## config.mk

```make
export PLATFORM = asap7
export DESIGN_NAME = uart_rx_frame
export DESIGN_NICKNAME = d
export VERILOG_FILES = /design/src/rtl/uart_pkg.sv /design/src/rtl/uart_baud_gen.sv /design/src/rtl/uart_rx_frame.sv
export SDC_FILE = /design/constraint.sdc
export NUM_CORES = 1
export LEC_CHECK = 0
export BUFFER_PORTS_ARGS = -buffer_cell BUFx2_ASAP7_75t_R
export CORE_MARGIN = 0.5
export CORE_UTILIZATION = 40
export CORNER = TC
export CTS_BUF_LIST = BUFx2_ASAP7_75t_R BUFx4_ASAP7_75t_R BUFx8_ASAP7_75t_R
export CTS_CLUSTER_DIAMETER = 15
export DETAILED_ROUTE_END_ITERATION = 8
export PLACE_DENSITY_LB_ADDON = 0.05
export SLEW_MARGIN = 0
export SYNTH_ARGS = -nofsm -noshare
export SYNTH_HDL_FRONTEND = slang
export SYNTH_SLANG_ARGS = --single-unit
```

## constraint.sdc

```tcl
# times in ps, capacitances in fF
create_clock -name clk -period 300 [get_ports clk]
set_clock_uncertainty 10 [all_clocks]
set_input_delay 90 -clock clk [delete_from_list [all_inputs] [get_ports clk]]
set_output_delay 90 -clock clk [all_outputs]
set_load 1 [all_outputs]
```

## src/rtl/uart_pkg.sv

```systemverilog
// Shared definitions for the UART receive path.
// Contents:
//   rx_state_t  - receiver FSM state encoding
//   OS_MID      - oversample index at the middle of the start bit
//   OS_LAST     - oversample index at the middle of data/stop bits
//   DATA_BITS   - data bits per frame (8N1)
//   os_divider  - clk cycles per 16x oversample tick for a given clock/baud
package uart_pkg;

    typedef enum logic [2:0] {
        IDLE      = 3'd0,
        START     = 3'd1,
        DATA      = 3'd2,
        STOP      = 3'd3,
        WAIT_HIGH = 3'd4
    } rx_state_t;

    localparam logic [3:0] OS_MID    = 4'd7;
    localparam logic [3:0] OS_LAST   = 4'd15;
    localparam int         DATA_BITS = 8;
    localparam logic [2:0] BIT_LAST  = 3'(DATA_BITS - 1);

    // Never returns less than 1 so a very fast baud still yields a legal divider.
    function automatic int os_divider(input int clock_rate, input int baud_rate);
        int div;
        div = clock_rate / (16 * baud_rate);
        if (div < 1) begin
            div = 1;
        end
        return div;
    endfunction

endpackage

```

## src/rtl/uart_baud_gen.sv

```systemverilog
// 16x oversample enable generator.
// Ports:
//   clk  in  system clock
//   rst  in  synchronous, active-high reset
//   en   out one-clk pulse, 16 pulses per bit period
module uart_baud_gen
    import uart_pkg::*;
#(
    parameter int BAUD_RATE  = 57_600,
    parameter int CLOCK_RATE = 50_000_000
) (
    input  logic clk,
    input  logic rst,
    output logic en
);

    localparam int DIV = os_divider(CLOCK_RATE, BAUD_RATE);
    localparam int CW  = (DIV > 1) ? $clog2(DIV) : 1;
    localparam logic [CW-1:0] CNT_LAST = CW'(DIV - 1);

    logic [CW-1:0] cnt;

    always_ff @(posedge clk) begin
        if (rst) begin
            cnt <= '0;
            en  <= 1'b0;
        end else if (cnt == CNT_LAST) begin
            cnt <= '0;
            en  <= 1'b1;
        end else begin
            cnt <= cnt + CW'(1);
            en  <= 1'b0;
        end
    end

endmodule

```

## src/rtl/uart_rx_frame.sv

```systemverilog
// 8N1 UART receiver with 16x oversampling.
// Ports:
//   clk          in   system clock
//   rst          in   synchronous, active-high reset
//   rxd_i        in   asynchronous serial input, idle high
//   rx_data      out  last good byte, held until the next good frame
//   rx_data_rdy  out  one-clk strobe, rx_data updated this cycle
//   frm_err      out  one-clk strobe, stop bit sampled low
//   rx_busy      out  high whenever the FSM is not in IDLE
//
// Output semantics: rx_data_rdy is a valid strobe with no ready/backpressure.
// The byte on rx_data is valid on the cycle rx_data_rdy is high and stays
// stable until the next good frame; a consumer that misses it within one byte
// time loses it. frm_err and rx_data_rdy are mutually exclusive.
module uart_rx_frame
    import uart_pkg::*;
#(
    parameter int BAUD_RATE  = 57_600,
    parameter int CLOCK_RATE = 50_000_000
) (
    input  logic       clk,
    input  logic       rst,
    input  logic       rxd_i,
    output logic [7:0] rx_data,
    output logic       rx_data_rdy,
    output logic       frm_err,
    output logic       rx_busy
);

    logic en;

    uart_baud_gen #(
        .BAUD_RATE (BAUD_RATE),
        .CLOCK_RATE(CLOCK_RATE)
    ) u_baud_gen (
        .clk(clk),
        .rst(rst),
        .en (en)
    );

    // Two-flop synchroniser; resets to the idle level so reset never looks
    // like a start edge.
    logic meta;
    logic rxd_s;

    always_ff @(posedge clk) begin
        if (rst) begin
            meta  <= 1'b1;
            rxd_s <= 1'b1;
        end else begin
            meta  <= rxd_i;
            rxd_s <= meta;
        end
    end

    rx_state_t  state, state_next;
    logic [3:0] os_cnt, os_cnt_next;
    logic [2:0] bit_cnt, bit_cnt_next;
    logic [7:0] sh, sh_next;
    logic [7:0] data_next;
    logic       rdy_next;
    logic       err_next;

    always_ff @(posedge clk) begin
        if (rst) begin
            state <= IDLE;
        end else begin
            state <= state_next;
        end
    end

    always_comb begin
        state_next   = state;
        os_cnt_next  = os_cnt;
        bit_cnt_next = bit_cnt;
        sh_next      = sh;
        data_next    = rx_data;
        rdy_next     = 1'b0;
        err_next     = 1'b0;

        if (en) begin
            case (state)
                IDLE: begin
                    if (!rxd_s) begin
                        state_next  = START;
                        os_cnt_next = 4'd0;
                    end
                end
                START: begin
                    if (os_cnt == OS_MID) begin
                        // A line back high at mid start bit was a glitch.
                        if (!rxd_s) begin
                            state_next   = DATA;
                            os_cnt_next  = 4'd0;
                            bit_cnt_next = 3'd0;
                        end else begin
                            state_next = IDLE;
                        end
                    end else begin
                        os_cnt_next = os_cnt + 4'd1;
                    end
                end
                DATA: begin
                    if (os_cnt == OS_LAST) begin
                        sh_next     = {rxd_s, sh[7:1]};
                        os_cnt_next = 4'd0;
                        if (bit_cnt == BIT_LAST) begin
                            state_next = STOP;
                        end else begin
                            bit_cnt_next = bit_cnt + 3'd1;
                        end
                    end else begin
                        os_cnt_next = os_cnt + 4'd1;
                    end
                end
                STOP: begin
                    if (os_cnt == OS_LAST) begin
                        os_cnt_next = 4'd0;
                        if (rxd_s) begin
                            data_next  = sh;
                            rdy_next   = 1'b1;
                            state_next = IDLE;
                        end else begin
                            err_next   = 1'b1;
                            state_next = WAIT_HIGH;
                        end
                    end else begin
                        os_cnt_next = os_cnt + 4'd1;
                    end
                end
                WAIT_HIGH: begin
                    // A break holds the line low; wait for idle before rearming.
                    if (rxd_s) begin
                        state_next = IDLE;
                    end
                end
                default: begin
                    state_next = IDLE;
                end
            endcase
        end
    end

    always_ff @(posedge clk) begin
        if (rst) begin
            os_cnt      <= 4'd0;
            bit_cnt     <= 3'd0;
            sh          <= 8'h00;
            rx_data     <= 8'h00;
            rx_data_rdy <= 1'b0;
            frm_err     <= 1'b0;
        end else begin
            os_cnt      <= os_cnt_next;
            bit_cnt     <= bit_cnt_next;
            sh          <= sh_next;
            rx_data     <= data_next;
            rx_data_rdy <= rdy_next;
            frm_err     <= err_next;
        end
    end

    assign rx_busy = (state != IDLE);

endmodule

```

==> results_dict.tcl, run 1 <==
set metrics [dict create \
    final_cells 280 \
    final_util 0.475 \
    num_rows 29 \
    tritoncts "built" \
    vdd_drop_max_mv 2.10 \
    first_pass_iters 3 \
    numCtsBuffers 5 \
    yosysUniqueCellTypes 26 \
    synth_top_cell_area_share 0.433 \
    cp.arrival_ps 338 \
    drt-total-wl_um 417 \
    grt_remaining_overflow 0 \
    crit_fanout 4 \
    drv_cap 0 \
    grt.total_usage 0.0709 \
    drtIter0Drc 53 \
    gp_congestion 0.547 \
    h-tree-depth 2 \
    finalWorstSetupSlack_ps 4.83 \
    antenna_cells 0 \
    switching_share 0.247 \
    setup_viol_count_final 0 \
    fill_cells 319 \
    die_x_um 8.89 \
    p_comb_frac 0.034 \
    clock_latency_ps 53 \
    clock-root-buffer "BUFx2" \
    seq_area_frac_synth 0.433 \
    outcome "completed" \
    nets 224 \
    yosysWarnings 1 \
    core_area_um2 61.3 \
    r2r_end "state[1]" \
    worstPathRequired_ps 342 \
    path_clk_slew_ps 36 \
    power_frac_seq 0.642 \
    die_h_um 8.89 \
    r2r_start "os_cnt[0]" \
    clockBufferDepth 2 \
    hold_depth 1 \
    multi_input_area_um2 12.3 \
    grt_first_pass_wirelength_um 703 \
    synth_area_per_cell_um2 0.131 \
    synth_top_area_cell "DFFHQNx1" \
    drive_gt1_frac 0.387 \
    slew_viol_final 0 \
    die-area_um2 79.1 \
    holdCritStartpoint "meta" \
    p_per_area_nw_per_um2 7900 \
    hold_class "reg2reg" \
    reg2reg_slack_ps 5 \
    startpoint_type "flip-flop" \
    p_switching_uw 56.8 \
    seq_area_um2 10.8 \
    finalHoldViolations 0 \
    wl_per_cell_um 1.49 \
    cp-end-kind "flip-flop" \
    worstMarginPinSlew_ps 72.0 \
    fmax_mhz 3390 \
    ant_nets 0 \
    drt-vias-per-instance 6.04 \
    dp_cells 267 \
    p_int_uw 173 \
    power_frac_clock 0.324 \
    grt_pass1_vias 1603 \
    syn_nets 194 \
    synth.cell_area_um2 24.9 \
    p_leak_nw 29.4 \
    dp_hpwl_um 312 \
    rr_worst_depth 6 \
    initial_core_util 0.407 \
    hold-worst-slack_ps 34.5 \
    synth-seq-cells 37 \
    ios 14 \
    setup_tns_ps 0 \
    slew_headroom 0.775 \
    num_vias 1690 \
    grt_max_degree 21 \
    drc 0 \
    finalCritPeriodShare 0.984 \
    hold_path_end "rxd_s" \
    dp_slack_ps 7.60 \
    synth_cells 191 \
    rsz0062_at_grt "false" \
    layout_min_cycle_time_ps 295 \
    yosys-top-cells-area "DFFHQNx1 (43%), OA211x2 (8.9%), NAND2x1 (7.0%)" \
    cts_resized 0 \
    cts_num_sinks 37 \
    criticalPathCategory "reg2reg" \
    io_buffer_count 13 \
    area_delta_synth_final_pct 16.7 \
    cts_hold_buf 0 \
]
==> cell usage in the layout, fill, tap and decap left out, drive strengths merged, types with 5 or more instances in the layout <==
master,count
BUF,38
DFFHQN,37
INV,28
NAND2,20
OA211,19
AND2,12
OR3,11
OR4,9
AND3,7
OR2,6
OAI21,5
AOI21,5
NOR2,5
==> power by group through the flow <==
| stage | clock [mW] | combinational, mW | sequential (mW) |
|---|---|---|---|
| finish | 0.0744 | 0.00791 | 0.148 |
| global route | 0.0802 | 0.00840 | 0.148 |
| detailed placement | 0 | 0.00803 | 0.154 |
| global placement | 0 | 0.00785 | 0.154 |
| CTS | 0.0759 | 0.00801 | 0.148 |
| floorplan | 0 | 0.00630 | 0.154 |
==> registers in the layout, indices dropped and copies added (netlist names) <==
register	cells
rx_data_rdy	1
u_baud_gen.cnt	6
sh	8
frm_err	1
state	3
os_cnt	4
u_baud_gen.en	1
rxd_s	1
bit_cnt	3
rx_data	8
meta	1
==> critical path, cell delays in order (launching register included) <==
cell,delay (ps)
DFFHQNx1,66
BUFx3,26
OR3x1,31
OA211x2,36
OR4x1,50
OR4x1,40
OA211x2,35
==> area by class of cell <==
type,instances,area share
Multi-Input combinational cell,119,0.421
Sequential cell,37,0.371
Timing Repair Buffer,32,0.0897
Tap cell,58,0.0581
Inverter,26,0.0391
Clock buffer,6,0.0150
Clock inverter,2,0.00601
==> through the flow <==
step | power (mW) | area [um^2]
2_1_floorplan | 0.161 | 24.9
3_3_place_gp | 0.162 | 28.1
3_5_place_dp | 0.162 | 28.1
4_1_cts | 0.231 | 28.9
5_1_grt | 0.236 | 29.1
6_report | 0.230 | 29.1
==> kinds of logic (layout without fill, tap and decap cells) <==
kind of cell	after synthesis	count (layout)	synth area share
flops	37	37	0.433
compound gates	38	38	0.176
buf+inv	35	66	0.0754
xor+xnor	3	3	0.0193
simple gates	78	78	0.296
==> synthesized netlist by cell type <==
cell,number
BUFx3,1
OR4x1,9
OA21x2,3
NAND2x1,20
NOR2x2,1
OR5x2,1
INVx1,26
NOR3x1,3
DFFHQNx1,37
AO21x1,3
OA33x2,1
NOR2x1,4
AND3x1,7
AO221x1,1
NAND3x1,1
BUFx2,7
OAI21x1,5
OA211x2,19
BUFx6f,1
AND2x2,12
OR2x2,6
AOI21x1,5
OAI22x1,1
AND4x1,3
OR3x1,11
XOR2x2,3
==> routing by layer <==
layer / track usage / up-vias / wire [um] / part of all wire
M1: - / 709 / - / -
M2: 0.168 / 903 / 182 / 0.44
M3: 0.135 / 66 / 203 / 0.49
M4: 0.0223 / 12 / 23 / 0.055
M5: 0.0210 / 0 / 8 / 0.019
M6: 0 / 0 / 0 / 0
M7: 0 / - / 0 / 0
==> repair_timing <==
item / CTS / global route
cloned: 0 / 0
setup endpoints to repair: 1 / 1
setup buffers: 3 / 2
==> worst max path at each step <==
stage / from / endpoint
2_1_floorplan: os_cnt[0] / bit_cnt[1]
3_3_place_gp: os_cnt[0] / rx_data[0]
3_5_place_dp: os_cnt[0] / rx_data[2]
4_1_cts: os_cnt[0] / rx_data[2]
5_1_grt: os_cnt[3] / rx_data[2]
6_report: os_cnt[0] / state[1]
No activity file was read; power rests on OpenSTA's default activity.
==> run 2: changes to the inputs <==
Settings changed: ABC_AREA from default to 1.
==> results_dict.tcl, run 2 <==
set metrics [dict create \
    worstMarginPinSlew_ps 82.1 \
    setup_viol_count_final 0 \
    ys.flop_type "DFFHQNx1" \
    route.m3.wl_um 200 \
    synth_cells 228 \
    yosys-top-cells-count "DFFHQNx1 (37), INVx1 (37), AOI21x1 (32)" \
    synth_top_cell_area_share 0.356 \
    dp_hpwl_um 340 \
    yosysUniqueCellTypes 29 \
    finalWorstSetupSlack_ps 10.9 \
    rsz0062_at_grt "false" \
    drc 0 \
    die-area_um2 94.1 \
    initial_core_util 0.405 \
    drive_gt1_frac 0.232 \
    yosysWarnings 1 \
    ant_nets 0 \
    m2_length_um 211 \
    slew_headroom 0.743 \
    grt_max_degree 16 \
    hold_depth 1 \
    startpoint_type "flip-flop" \
    nets 256 \
    cp.arrival_ps 189 \
    power_uw 232 \
    outcome "completed" \
    tritoncts "built" \
    seq_area_frac_synth 0.356 \
    yosys-top-cells-area "DFFHQNx1 (36%), AOI21x1 (12%), OAI21x1 (12%)" \
    grt_pass1_vias 1690 \
    worstPathRequired_ps 200 \
    crit_fanout 2 \
    core_area_um2 74.6 \
    dp_slack_ps 28.9 \
    synth-async-reset-ratio 0 \
    fmax_mhz 3460 \
    wl_per_cell_um 1.38 \
    path_clk_slew_ps 37 \
    cp-end-kind "output pin" \
    grt_first_pass_wirelength_um 754 \
    finalCritPeriodShare 0.964 \
    die_h_um 9.70 \
    first_pass_iters 3 \
    num_rows 32 \
    clockBufferDepth 2 \
    cts_hold_buf 0 \
    drv_cap 0 \
    hold_class "reg2reg" \
    num_vias 1829 \
    setup_tns_ps 0 \
    slew_viol_final 0 \
    clock_latency_ps 54 \
    layout_min_cycle_time_ps 289 \
    most-common-layout-cells "INVx1 (36), DFFHQNx1 (34), AOI21x1 (32)" \
    fill_cells 384 \
    top_regs "rx_data x8, sh x8, u_baud_gen.cnt x6" \
    vdd_drop_max_mv 1.53 \
    grt.total_usage 0.0617 \
    grt_remaining_overflow 0 \
    drtIter0Drc 31 \
    synth.cell_area_um2 30.3 \
    area_delta_synth_final_pct 10.3 \
    ios 14 \
    cts_num_sinks 37 \
    rr_worst_depth 7 \
    antenna_cells 0 \
    finalHoldViolations 0 \
    synth_area_per_cell_um2 0.133 \
    numCtsBuffers 5 \
    drt-vias-per-instance 5.75 \
    p_per_area_nw_per_um2 6940 \
    drt-total-wl_um 440 \
    criticalPathCategory "reg2out" \
    syn_nets 231 \
    clock-root-buffer "BUFx2" \
    die_x_um 9.70 \
    p_leak_nw 29.9 \
    gp_congestion 0.532 \
    h-tree-depth 2 \
    synth-seq-cells 37 \
    wl_m4_um 15 \
    synth_top_area_cell "DFFHQNx1" \
    final_common_cell "INVx1" \
    io_buffer_count 13 \
]
[run 2: cell count changes in the layout (fill, tap and decap cells not counted), moves of 10 or more]
cell	before	now
AND2x2	12	2
AOI21x1	5	32
INVx1	26	36
NOR2x1	4	21
OA211x2	19	0
OAI21x1	5	31
OR3x1	11	1
[run 2: cell families after synthesis]
kind of cell | after synthesis | synth area share
DFF | 37 | 0.356
xor gates and xnor gates | 1 | 0.00530
AOI/OAI and AO/OA | 72 | 0.270
and+or+nand+nor | 69 | 0.252
buffers and inverters | 49 | 0.116
[run 2: what timing repair did]
| action | CTS | global route |
|---|---|---|
| setup buffers | 3 | 0 |
| gates resized for setup | 3 | 2 |
| endpoints found under the setup margin | 1 | 1 |
[run 2: critical path, stage by stage, from the launching register on]
cell	delay (ps)
DFFHQNx2	73
NAND2x2	18
NOR2x1	15
INVx1	10
BUFx2	18
[run 2: area by class of cell]
| type | instances | area (um^2) | share of cell area |
|---|---|---|---|
| multi-input cells | 142 | 16.0 | 0.480 |
| flip-flops and latches | 37 | 10.8 | 0.325 |
| repair buffers | 27 | 2.17 | 0.0651 |
| inverters | 40 | 1.91 | 0.0572 |
| well taps | 64 | 1.87 | 0.0559 |
| clock buffers | 5 | 0.365 | 0.0109 |
| clock inverters | 3 | 0.204 | 0.00612 |
[run 2: worst paths after layout]
path / from / to / slack [ps]
worst max-delay path: state[0] / rx_busy / 11
worst min-delay path: meta / rxd_s / 32
worst max register to register: state[1] / os_cnt[2] / 25
worst min register to register: meta / rxd_s / 32
[run 2: per-stage QoR]
| stage | instances | cell area (um^2) | util | hold WS (ps) |
|---|---|---|---|---|
| 6_report | 318 | 33.4 | 0.447 | 31.7 |
| 5_1_grt | 318 | 33.4 | 0.447 | 34.0 |
| 4_1_cts | 318 | 33.3 | 0.446 | 32.5 |
| 3_5_place_dp | 307 | 32.4 | 0.434 | 36.0 |
| 3_3_place_gp | 307 | 32.4 | 0.434 | 36.2 |
| 2_1_floorplan | 228 | 30.3 | - | 35.6 |
[run 2: report_power, final]
| group | leakage, nW | internal, mW | switching (mW) | total [mW] |
|---|---|---|---|---|
| clock network | 0.546 | 0.0204 | 0.0525 | 0.0729 |
| registers | 8.27 | 0.146 | 0.00115 | 0.147 |
| logic | 21.1 | 0.00375 | 0.00803 | 0.0118 |
[run 2: metal layers]
metal	GRT usage	vias up	share of wire
M7	0	-	0
M6	0	0	0
M5	0.0207	0	0.027
M4	0.0173	16	0.034
M3	0.108	44	0.45
M2	0.158	984	0.48
M1	-	785	-
==> run 3: changes to the inputs <==
Settings changed: CTS_BUF_LIST BUFx2_ASAP7_75t_R BUFx4_ASAP7_75t_R BUFx8_ASAP7_75t_R to default.
==> results_dict.tcl, run 3 (synthesized netlist as in run 2, its figures left out) <==
set metrics [dict create \
    num_rows 32 \
    area_delta_synth_final_pct 12.4 \
    path_cells "NAND2x2 > NOR2x1 > INVx1 > BUFx2" \
    gp_congestion 0.532 \
    slew_viol_final 0 \
    grt_first_pass_wirelength_um 746 \
    antenna_cells 0 \
    layout_min_cycle_time_ps 289 \
    die_x_um 9.70 \
    grt_pass1_vias 1674 \
    tritoncts "built" \
    finalCritPeriodShare 0.964 \
    cp.arrival_ps 189 \
    finalHoldViolations 0 \
    die-area_um2 94.1 \
    final_util 0.456 \
    nets 256 \
    criticalPathCategory "reg2out" \
    drt-total-wl_um 435 \
    hold_class "reg2reg" \
    numCtsBuffers 5 \
    dp_hpwl_um 340 \
    crit_fanout 2 \
    die_h_um 9.70 \
    worstMarginPinSlew_ps 81.2 \
    rsz0062_at_grt "false" \
    path_buf_inv 2 \
    cp.depth 4 \
    cp-end-kind "output pin" \
    core_area_um2 74.6 \
    initial_core_util 0.405 \
    top_regs "rx_data x8, sh x8, u_baud_gen.cnt x6" \
    wl_per_cell_um 1.37 \
    cp_top_family "flip-flops" \
    fmax_mhz 3460 \
    drv_cap 0 \
    startpoint_type "flip-flop" \
    setup_tns_ps 0 \
    grt_max_degree 16 \
    num_vias 1815 \
    drtIter0Drc 27 \
    ant_nets 0 \
    hold_depth 1 \
    p_per_area_nw_per_um2 8500 \
    path_clk_slew_ps 38 \
    cts_num_sinks 37 \
    slew_headroom 0.746 \
    grt_remaining_overflow 0 \
    h-tree-depth 2 \
    setup_viol_count_final 0 \
    clockBufferDepth 2 \
    vdd_drop_max_mv 1.70 \
    clock-root-buffer "BUFx2" \
    clock_latency_ps 54 \
    final_common_cell "INVx1" \
    ios 14 \
    io_buffer_count 13 \
    drive_gt1_frac 0.232 \
    outcome "completed" \
    slowest_stage "DFFHQNx2" \
    first_pass_iters 2 \
    most-common-layout-cells "INVx1 (36), DFFHQNx1 (34), AOI21x1 (32)" \
    max_stage_delay_ps 73 \
    grt.total_usage 0.0613 \
    rr_worst_depth 7 \
    drt-vias-per-instance 5.71 \
    p_leak_nw 31.1 \
    worstPathRequired_ps 200 \
    drc 0 \
]
run 3: repair_timing:
| action | in CTS | in global routing |
|---|---|---|
| cloned | 0 | 0 |
| hold buffers | 0 | 0 |
| endpoints found under the setup margin | 1 | 1 |
| setup buffers | 3 | 0 |
| gates resized for setup | 3 | 2 |
run 3: metrics by stage:
stage | cell area, um^2 | worst slack (ps) | total power [mW] | std cells | hold slack (ps)
after floorplan | 30.3 | 55.4 | 0.165 | 228 | 35.6
after global placement | 32.4 | 31.9 | 0.166 | 307 | 36.2
after detailed placement | 32.4 | 28.9 | 0.166 | 307 | 36.0
after CTS | 33.9 | 0.897 | 0.291 | 318 | 32.3
after global routing | 34.0 | 1.75 | 0.297 | 318 | 34.5
final | 34.0 | 10.9 | 0.289 | 318 | 32.5
run 3: metal layers:
metal  vias up  share of wire  track usage  wire, um
M2         965           0.48        0.158       208
M4          14          0.039       0.0173        17
M7           -              0            0         0
M6           0              0            0         0
M5           0          0.025       0.0207        11
M1         785              -            -         -
M3          51           0.46        0.105       198
run 3: cell type report:
class / count / area (um^2)
clock buffers: 8 / 1.21
fillers: 387 / 40.6
inverters: 40 / 1.91
multi-input cells: 142 / 16.0
flip-flops and latches: 37 / 10.8
well taps: 64 / 1.87
repair buffers: 27 / 2.17
run 3: path summary, 6_finish.rpt:
path                  from   endpoint  slack [ps]
setup / recovery  state[0]    rx_busy          11
hold / removal        meta      rxd_s          33
setup reg to reg  state[1]  os_cnt[2]          27
hold reg to reg       meta      rxd_s          33
run 3: power by group:
| part | total, mW | switching, mW | internal [mW] | leakage (nW) |
|---|---|---|---|---|
| combinational | 0.0118 | 0.00802 | 0.00375 | 21.1 |
| clock | 0.130 | 0.0526 | 0.0777 | 1.67 |
| sequential | 0.147 | 0.00115 | 0.146 | 8.27 |
| total | 0.289 | 0.0618 | 0.227 | 31.1 |
